$ cat config.mk
export PLATFORM = asap7
export DESIGN_NAME = alu_seq
export DESIGN_NICKNAME = d
export VERILOG_FILES = /design/src/rtl/alu_seq_pkg.sv /design/src/rtl/alu_seq_decode.sv /design/src/rtl/alu_seq.sv
export SDC_FILE = /design/constraint.sdc
export NUM_CORES = 1
export LEC_CHECK = 0
export BUFFER_PORTS_ARGS = -buffer_cell BUFx2_ASAP7_75t_R
export CAP_MARGIN = 20
export CORE_MARGIN = 1.2
export CORE_UTILIZATION = 45
export CORNER = TC
export DETAILED_ROUTE_END_ITERATION = 10
export HOLD_SLACK_MARGIN = 8.0
export PLACE_DENSITY = 0.88
export SLEW_MARGIN = 5
export SYNTH_ARGS = -nofsm -noshare
export SYNTH_HDL_FRONTEND = slang
export SYNTH_SLANG_ARGS = --single-unit
export TNS_END_PERCENT = 5
$ cat constraint.sdc
# times in ps, capacitances in fF
create_clock -name clk -period 250 [get_ports clk]
set_input_delay 12.5 -clock clk [delete_from_list [all_inputs] [get_ports clk]]
set_output_delay 12.5 -clock clk [all_outputs]
set_load 0.5 [all_outputs]
$ cat src/rtl/alu_seq_pkg.sv
// Shared definitions for the sequential ALU controller: FSM state encoding,
// PSR flag bit positions and the 8-bit opcodes understood by the external ALU.
package alu_seq_pkg;

  typedef enum logic [1:0] {
    ST_IDLE = 2'd0,
    ST_READ = 2'd1,
    ST_EXEC = 2'd2,
    ST_WB   = 2'd3
  } state_t;

  localparam int FLAG_Z = 4;
  localparam int FLAG_C = 3;
  localparam int FLAG_F = 2;
  localparam int FLAG_L = 1;
  localparam int FLAG_N = 0;

  localparam logic [7:0] OP_NOP     = 8'h00;
  localparam logic [7:0] OP_AND     = 8'h01;
  localparam logic [7:0] OP_OR      = 8'h02;
  localparam logic [7:0] OP_XOR     = 8'h03;
  localparam logic [7:0] OP_ADDCU   = 8'h04;
  localparam logic [7:0] OP_ADD     = 8'h05;
  localparam logic [7:0] OP_ADDU    = 8'h06;
  localparam logic [7:0] OP_ADDC    = 8'h07;
  localparam logic [7:0] OP_SUB     = 8'h09;
  localparam logic [7:0] OP_SUBC    = 8'h0A;
  localparam logic [7:0] OP_CMP     = 8'h0B;
  localparam logic [7:0] OP_MOV     = 8'h0D;
  localparam logic [7:0] OP_CMPU    = 8'h0E;
  localparam logic [7:0] OP_ANDI    = 8'h10;
  localparam logic [7:0] OP_ORI     = 8'h20;
  localparam logic [7:0] OP_XORI    = 8'h30;
  localparam logic [7:0] OP_ADDI    = 8'h50;
  localparam logic [7:0] OP_ADDUI   = 8'h60;
  localparam logic [7:0] OP_ADDCI   = 8'h70;
  localparam logic [7:0] OP_LSHI_L  = 8'h80;
  localparam logic [7:0] OP_LSHI_R  = 8'h81;
  localparam logic [7:0] OP_ASHUI_L = 8'h82;
  localparam logic [7:0] OP_ASHUI_R = 8'h83;
  localparam logic [7:0] OP_LSH     = 8'h84;
  localparam logic [7:0] OP_ASHU    = 8'h86;
  localparam logic [7:0] OP_SUBI    = 8'h90;
  localparam logic [7:0] OP_SUBCI   = 8'hA0;
  localparam logic [7:0] OP_CMPI    = 8'hB0;
  localparam logic [7:0] OP_MOVI    = 8'hD0;
  localparam logic [7:0] OP_CMPUI   = 8'hE0;

  // Compare instructions only update flags; they never write Rd.
  function automatic logic is_compare(input logic [7:0] opc);
    return (opc == OP_CMP) || (opc == OP_CMPU) ||
           (opc == OP_CMPI) || (opc == OP_CMPUI);
  endfunction

endpackage

$ cat src/rtl/alu_seq_decode.sv
// Combinational instruction decoder: maps the 16-bit instruction word onto the
// ALU opcode and the control bits the sequencer needs.
// Op 0000 and op 1000 carry their sub-function in ext; every other op is an
// immediate form whose low byte is the immediate. Op 1000 with ext 00xx is a
// shift by the 4-bit constant held in rs_imm.
module alu_seq_decode
  import alu_seq_pkg::*;
(
  input  logic [15:0] inst,
  output logic [7:0]  alu_opcode,
  output logic        imm_sel,
  output logic        imm_sign,
  output logic        writes_rd,
  output logic        writes_psr,
  output logic        legal
);

  logic [3:0] op;
  logic [3:0] ext;
  logic       reg_form;
  logic       shift_imm;

  assign op  = inst[15:12];
  assign ext = inst[7:4];

  // Form selection, opcode assembly and legality check of the latched word.
  always_comb begin
    reg_form   = (op == 4'h0) || (op == 4'h8);
    shift_imm  = (op == 4'h8) && (ext[3:2] == 2'b00);
    alu_opcode = reg_form ? {op, ext} : {op, 4'h0};
    imm_sel    = !reg_form || shift_imm;
    imm_sign   = (alu_opcode == OP_ADDI) || (alu_opcode == OP_ADDCI) ||
                 (alu_opcode == OP_SUBI) || (alu_opcode == OP_CMPI);
    case (alu_opcode)
      OP_NOP, OP_AND, OP_OR, OP_XOR, OP_ADDCU, OP_ADD, OP_ADDU, OP_ADDC,
      OP_SUB, OP_SUBC, OP_CMP, OP_MOV, OP_CMPU,
      OP_ANDI, OP_ORI, OP_XORI, OP_ADDI, OP_ADDUI, OP_ADDCI,
      OP_SUBI, OP_SUBCI, OP_CMPI, OP_MOVI, OP_CMPUI,
      OP_LSHI_L, OP_LSHI_R, OP_ASHUI_L, OP_ASHUI_R, OP_LSH, OP_ASHU:
        legal = 1'b1;
      default:
        legal = 1'b0;
    endcase
    writes_psr = legal && (alu_opcode != OP_NOP);
    writes_rd  = writes_psr && !is_compare(alu_opcode);
  end

endmodule

$ cat src/rtl/alu_seq.sv
// Sequential controller for an external combinational ALU. Each accepted
// instruction walks IDLE -> READ -> EXEC -> WB, reading two registers,
// driving the ALU, then writing Rd and the PSR on the way back to IDLE.
// Optional feature: define ALU_SEQ_PERF_COUNT_EN to add the 16-bit
// retired_cnt output counting every retired instruction.
module alu_seq
  import alu_seq_pkg::*;
(
  input  logic        clk,
  input  logic        reset,
  input  logic        in_valid,
  input  logic [15:0] in_inst,
  output logic        in_ready,
  output logic [3:0]  rf_ra_addr,
  output logic [3:0]  rf_rb_addr,
  input  logic [15:0] rf_ra_data,
  input  logic [15:0] rf_rb_data,
  output logic        rf_we,
  output logic [3:0]  rf_wa,
  output logic [15:0] rf_wd,
  output logic [15:0] alu_a,
  output logic [15:0] alu_b,
  output logic [7:0]  alu_opcode,
  output logic        alu_carry_in,
  input  logic [15:0] alu_c,
  input  logic [4:0]  alu_flags,
  output logic [4:0]  psr,
  output logic        done,
  output logic        illegal
`ifdef ALU_SEQ_PERF_COUNT_EN
  ,
  output logic [15:0] retired_cnt
`endif
);

  state_t      state;
  state_t      next_state;
  logic [15:0] inst_q;
  logic [15:0] ra_q;
  logic [15:0] rb_q;
  logic [15:0] c_q;
  logic [4:0]  flags_q;
  logic [15:0] imm_val;
  logic [15:0] operand_b;
  logic        accept;

  logic [7:0]  dec_opcode;
  logic        dec_imm_sel;
  logic        dec_imm_sign;
  logic        dec_writes_rd;
  logic        dec_writes_psr;
  logic        dec_legal;

  assign accept = in_valid && (state == ST_IDLE);

  alu_seq_decode u_decode (
    .inst       (inst_q),
    .alu_opcode (dec_opcode),
    .imm_sel    (dec_imm_sel),
    .imm_sign   (dec_imm_sign),
    .writes_rd  (dec_writes_rd),
    .writes_psr (dec_writes_psr),
    .legal      (dec_legal)
  );

  // Build the second ALU operand: shift constant, sign/zero-extended byte, or Rs.
  always_comb begin
    if (dec_opcode[7:4] == 4'h8) begin
      imm_val = {12'h000, inst_q[3:0]};
    end else if (dec_imm_sign) begin
      imm_val = {{8{inst_q[7]}}, inst_q[7:0]};
    end else begin
      imm_val = {8'h00, inst_q[7:0]};
    end
    operand_b = dec_imm_sel ? imm_val : rb_q;
  end

  // State register; reset abandons any in-flight instruction.
  always_ff @(posedge clk) begin
    if (reset) begin
      state <= ST_IDLE;
    end else begin
      state <= next_state;
    end
  end

  // Next-state logic and all per-state outputs; everything idles at zero.
  always_comb begin
    next_state   = state;
    in_ready     = 1'b0;
    rf_ra_addr   = 4'h0;
    rf_rb_addr   = 4'h0;
    rf_we        = 1'b0;
    rf_wa        = 4'h0;
    rf_wd        = 16'h0000;
    alu_a        = 16'h0000;
    alu_b        = 16'h0000;
    alu_opcode   = 8'h00;
    alu_carry_in = 1'b0;
    done         = 1'b0;
    illegal      = 1'b0;
    case (state)
      ST_IDLE: begin
        in_ready = 1'b1;
        if (in_valid) begin
          next_state = ST_READ;
        end
      end
      ST_READ: begin
        rf_ra_addr = inst_q[11:8];
        rf_rb_addr = inst_q[3:0];
        next_state = ST_EXEC;
      end
      ST_EXEC: begin
        alu_a        = ra_q;
        alu_b        = operand_b;
        alu_opcode   = dec_opcode;
        alu_carry_in = psr[FLAG_C];
        next_state   = ST_WB;
      end
      ST_WB: begin
        rf_we = dec_writes_rd;
        if (dec_writes_rd) begin
          rf_wa = inst_q[11:8];
          rf_wd = c_q;
        end
        done       = 1'b1;
        illegal    = !dec_legal;
        next_state = ST_IDLE;
      end
      default: begin
        next_state = ST_IDLE;
      end
    endcase
  end

  // Datapath latches: instruction on accept, operands after READ,
  // ALU result after EXEC, PSR on the WB edge.
  always_ff @(posedge clk) begin
    if (reset) begin
      inst_q  <= 16'h0000;
      ra_q    <= 16'h0000;
      rb_q    <= 16'h0000;
      c_q     <= 16'h0000;
      flags_q <= 5'h00;
      psr     <= 5'h00;
    end else begin
      if (accept) begin
        inst_q <= in_inst;
      end
      if (state == ST_READ) begin
        ra_q <= rf_ra_data;
        rb_q <= rf_rb_data;
      end
      if (state == ST_EXEC) begin
        c_q     <= alu_c;
        flags_q <= alu_flags;
      end
      if ((state == ST_WB) && dec_writes_psr) begin
        psr <= flags_q;
      end
    end
  end

`ifdef ALU_SEQ_PERF_COUNT_EN
  // Count every retire, illegal ones included; wraps naturally at 16 bits.
  always_ff @(posedge clk) begin
    if (reset) begin
      retired_cnt <= 16'h0000;
    end else if (state == ST_WB) begin
      retired_cnt <= retired_cnt + 16'h0001;
    end
  end
`else
  // Default build carries no retire counter.
`endif

endmodule

==> flow_summary.ini, run 1 <==
[clock_tree]
clkTransAtPathRegs_ps = 26
cts.sinks = 76
cts_setup_buffers = 0
cts_made_buffers = 9
clock-root-buffer = BUFx4
cts_tree = built
htreeDepth = 3
cts_buffer_depth = 2
clk_latency_ps = 63

[outcome]
violations = negative setup slack
status = finished with violations

[synthesis]
synth_top_cell_area_share_pct = 39.32
synth_seq_cells = 76
synthAdderAreaFrac_pct = 0
synth_flop_cell = DFFHQNx1
async_reset_ff_share_pct = 0
ys_seq_area_share_pct = 39.32
synthXorXnorAreaFrac_pct = 0.8795
yosysTopAreaCell = DFFHQNx1
synth_cell_types = 30
syn_area_per_cell_um2 = 0.1281
yosysWarningCount = 1
synth_comb_area_leader = simple AND/OR/NAND/NOR gates
syn_inst = 440
syn-num-nets = 512
synth.cell_area_um2 = 56.37
synth_area_leaders = DFFHQNx1 39%, OA211x2 16%, NAND2x1 7.0%, NOR2x1 4.7%, BUFx2 4.3%
synth-compound-area-share_pct = 24.11
synthSimpleGateAreaFrac_pct = 25.22

[sta]
tightest_slew_ps = 143.7
finClkSkew_ps = 3.620
slew_headroom_pct = 55.08
max_freq_ghz = 2.767
hold_viol_final = 0
setup_viol = 94
worst_slack_ps = -111.4
period_needed_ps = 361.4
grt_setup_unrepaired = yes
maxSlewViolCount = 0
post-route-period-util_pct = 144.6

[power]
ir_drop_uv = 6880
finalPower_w = 0.0009727
power-per-cell-area_nw_per_um2 = 11590
p_leak_nw = 83.37

[routing]
drt-total-wl_mm = 1.625
wl_m2_um = 521
ant_nets = 0
first_iter_violations = 104
wl_m3_um = 800
vias = 5400
wl_per_cell_um = 1.951
route.m4.wl_um = 211
maxUsedRoutingLayer = M5
drcViolationCount = 0
dr.pass1.iters = 4
vias_per_cell = 6.483

[critical_path]
slowest_delay_ps = 73
end_kind = output port
r2r_slack_ps = -39
cp-start-kind = flop
critical_path_arrival_ps = 349
crit_required_ps = 238
r2r-end = psr[2]
reg2reg_depth = 7
worstPathMaxFanout = 14
path_class = reg -> out
critical-path-slowest-cell = DFFHQNx1
crit_chain = XNOR2x1 > OR4x1 > AND4x1 > NOR3x1 > OA211x2 > BUFx6f > AND3x2 > BUFx2
reg2reg_from = inst_q[6]
critPathCapture = rf_wd[13]
worst-path-buf-inv = 2
cp.depth = 8
setup.worst_path.start = inst_q[6]
crit_family = simple AND/OR/NAND/NOR gates

[final_layout]
final_common_cell = BUFx2
finish.utilization_pct = 69.85
drive_above_1_share_pct = 65.07
design_area_um2 = 83.92
nNetsFinal = 820
final_cell_mix = 267 x BUFx2, 76 x OA211x2, 74 x DFFHQNx1, 57 x BUFx3, 44 x NAND2x1
syn2layout_area_growth_pct = 48.89
diodes = 0

[floorplan]
core_um2 = 120.1
initial_core_util_pct = 46.92
die_y_um = 13.59
dieArea_um2 = 184.7
rows = 40
dieWidth_um = 13.59
pin_count = 150

[placement]
portBuffers = 149
place_area_um2 = 70.67
gp_congestion = 0.6051
hpwl_mm = 1.089

[global_route]
track_usage_pct = 10.66
grt_max_degree = 66
overflow = 0
grt_pass1_wl_mm = 2.510
grt_pass1_vias = 5278

[flow_run]
max_cap_violations = 0

[hold_path]
holdCritPathClass = in -> reg
==> power breakdown <==
| part | internal [W] | leakage (nW) | switching, W |
|---|---|---|---|
| clock | 0.000129 | 2.48 | 0.000132 |
| combinational | 0.000160 | 63.7 | 0.000125 |
| sequential | 0.000402 | 17.1 | 0.0000235 |
==> worst register-to-register path: cells and delay by family, from the launching register on <==
family | cells | stage delay [ps]
xor+xnor | 1 | 32
compound gates | 2 | 80
simple gates | 3 | 70
buf+inv | 1 | 29
flops | 1 | 74
==> per-stage QoR <==
step,TNS [ps],cells,hold slack (ps),setup WS (ps)
finish,-4669,833,11.83,-111.4
global route,-5356,833,8.008,-122.5
CTS,-4469,820,9.230,-111.4
detailed placement,-1244,677,28.79,-38.03
global placement,-1155,677,28.77,-34.60
floorplan,-1232,440,7.209,-30.47
==> layer usage <==
| metal | global-route usage [%] | vias to the layer above |
|---|---|---|
| M7 | 0 | - |
| M6 | 0 | 0 |
| M5 | 4.588 | 0 |
| M4 | 5.160 | 88 |
| M3 | 21.97 | 410 |
| M2 | 20.50 | 2766 |
| M1 | - | 2136 |
==> worst min path at each step <==
stage / startpoint / endpoint / slack (ps) / cells past startpoint
after floorplan: reset / state[1] / 7 / 1
after global placement: reset / state[1] / 29 / 2
after detailed placement: reset / state[1] / 29 / 2
after CTS: rf_rb_data[14] / rb_q[14] / 9 / 4
after global routing: in_inst[5] / inst_q[5] / 8 / 4
final: rf_rb_data[5] / rb_q[5] / 12 / 4
==> cells in the mapped netlist (3+ instances only) <==
| library cell | n |
|---|---|
| AND2x2 | 7 |
| AND3x1 | 24 |
| AND3x2 | 19 |
| AO21x1 | 21 |
| BUFx12f | 3 |
| BUFx2 | 33 |
| BUFx6f | 3 |
| DFFHQNx1 | 76 |
| INVx1 | 45 |
| NAND2x1 | 45 |
| NOR2x1 | 30 |
| OA211x2 | 76 |
| OA21x2 | 10 |
| OA221x2 | 5 |
| OR3x1 | 22 |
==> registers in the layout (all words and copies together) (netlist names) <==
signal,cells
inst_q,16
rb_q,16
state,2
psr,5
c_q,16
flags_q,5
ra_q,16
==> final cells by class <==
class	count	area (µm²)
Clock buffer	11	1.560
Sequential cell	76	22.19
Tap cell	80	2.333
Inverter	48	2.274
Fill cell	542	36.22
Multi-Input combinational cell	276	28.71
Timing Repair Buffer	337	26.49
Clock inverter	5	0.3645
==> kinds of logic after synthesis <==
kind of cell	count (synthesis)
xor gates and xnor gates	3
and+or+nand+nor	156
DFF	76
AOI/OAI and AO/OA	117
buffers and inverters	88
==> timing repair <==
| item | CTS | global route |
|---|---|---|
| endpoints found under the setup margin | 77 | 92 |
| gates resized for setup | 36 | 7 |
| endpoints found under the hold margin | 71 | 13 |
| hold buffers | 127 | 13 |
| gates cloned | 0 | 0 |
| pin swaps | 3 | 3 |
Note: power is estimated with default switching activity, not from simulation.
==> run 2: changes to the inputs <==
- CTS_BUF_LIST: not set -> BUFx4_ASAP7_75t_R
==> flow_summary.ini, run 2 (synthesis gave the netlist of run 1 again) <==
[clock_tree]
htreeDepth = 3
cts_made_buffers = 9
cts.sinks = 76
clkTransAtPathRegs_ps = 26
cts_setup_buffers = 0
clock-root-buffer = BUFx4
cts_tree = built
clk_latency_ps = 64
cts_buffer_depth = 2

[floorplan]
rows = 40
dieArea_um2 = 184.7
dieWidth_um = 13.59
initial_core_util_pct = 46.92
core_um2 = 120.1
die_y_um = 13.59
pin_count = 150

[final_layout]
multi_input_area_um2 = 28.71
final_cell_mix = 265 x BUFx2, 76 x OA211x2, 74 x DFFHQNx1, 57 x BUFx3, 44 x NAND2x1
drive_above_1_share_pct = 64.98
syn2layout_area_growth_pct = 47.75
final_common_cell = BUFx2
fillers = 550
diodes = 0
regArea_um2 = 22.19
nNetsFinal = 818

[sta]
grt_setup_unrepaired = yes
post-route-period-util_pct = 144.9
tightest_slew_ps = 138.4
period_needed_ps = 362.1
slew_headroom_pct = 56.74
maxSlewViolCount = 0
setup_viol = 91
worst_slack_ps = -112.1
max_freq_ghz = 2.761
whs_ps = 11.75
hold_viol_final = 0
finClkSkew_ps = 3.866

[routing]
drcViolationCount = 0
drt-total-wl_mm = 1.626
vias_per_cell = 6.443
vias = 5354
wl_m2_um = 527
ant_nets = 0
wl_m3_um = 796
first_iter_violations = 99
dr.pass1.iters = 4
route.m4.wl_um = 208
wl_per_cell_um = 1.957

[flow_run]
max_cap_violations = 0

[critical_path]
r2r-end = psr[1]
crit_required_ps = 238
path_class = reg -> out
critical_path_arrival_ps = 350
end_kind = output port
reg2reg_depth = 7
r2r_slack_ps = -40
worstPathMaxFanout = 14
cp-start-kind = flop
reg2reg_from = inst_q[6]

[global_route]
grt_pass1_vias = 5276
grt_max_degree = 66
overflow = 0
grt_pass1_wl_mm = 2.506
track_usage_pct = 10.65

[power]
ir_drop_uv = 6456
p_int_w = 0.0006377
seqPwrFrac_pct = 46.3
p_leak_nw = 82.36
switchingPower_w = 0.0002809
comb_power_share_pct = 31.0
clkPwrFrac_pct = 22.6
power-per-cell-area_nw_per_um2 = 11030
finalPower_w = 0.0009187
sw_frac_of_total_pct = 30.58

[hold_path]
holdCritPathClass = in -> reg
holdPathEnd = rb_q[5]
hp-start = rf_rb_data[5]
worstHoldPathCells = 4

[outcome]
violations = negative setup slack
status = finished with violations

[placement]
gp_congestion = 0.6051
hpwl_mm = 1.089
portBuffers = 149
==> run 2: area by class of cell <==
| type | count | share of cell area (%) |
|---|---|---|
| sequential | 76 | 26.65 |
| multi-input combinational | 276 | 34.47 |
| tap | 80 | 2.801 |
| clock inverter | 7 | 0.6127 |
| timing repair buffer | 335 | 31.64 |
| inverter | 48 | 2.731 |
| clock buffer | 9 | 1.103 |
==> run 2: through the flow <==
stage	setup TNS (ps)	cells	area (µm²)	setup slack, ps	utilization (%)
final	-4670	831	83.28	-112.1	69.32
after global routing	-5345	831	83.28	-122.0	69.32
after detailed placement	-1244	677	70.67	-38.03	58.82
after global placement	-1155	677	70.67	-34.60	58.82
after floorplan	-1232	440	56.40	-30.47	-
after CTS	-4460	820	82.25	-111.0	68.46
==> run 2: what timing repair did <==
action / CTS / global route
gates resized for setup: 36 / 7
endpoints found under the hold margin: 71 / 11
setup endpoints to repair: 77 / 92
hold buffers: 127 / 11
pin swaps: 3 / 3
==> run 2: critical path, cell delays in order (launching register included) <==
cell	delay, ps
DFFHQNx1	74
XNOR2x1	30
OR4x1	35
AND4x1	21
NOR3x1	16
OA211x2	36
BUFx6f	26
AND3x2	29
BUFx2	18
==> run 2: power groups by stage <==
stage	combinational (W)	clock (W)	sequential [W]
after global routing	0.000296	0.000222	0.000427
after global placement	0.000231	0	0.000439
final	0.000285	0.000208	0.000426
after detailed placement	0.000235	0	0.000439
after floorplan	0.000167	0	0.000437
after CTS	0.000275	0.000208	0.000425
==> run 2: worst max-delay path by stage <==
stage / end / slack (ps) / cells after the start / start
after floorplan: rf_wa[0] / -30 / 8 / inst_q[12]
after global placement: rf_we / -35 / 8 / inst_q[6]
after detailed placement: rf_wa[1] / -38 / 8 / inst_q[6]
after CTS: rf_wd[12] / -111 / 8 / inst_q[6]
after global routing: rf_wd[12] / -122 / 8 / inst_q[6]
final: rf_wd[13] / -112 / 8 / inst_q[6]
==> run 2: routing by layer <==
metal	track usage, %	share of wire, %	vias to the layer above
M2	20.48	32	2756
M6	0	0	0
M1	-	-	2132
M3	21.92	49	377
M5	4.588	5.7	0
M7	0	0	-
M4	5.160	13	89
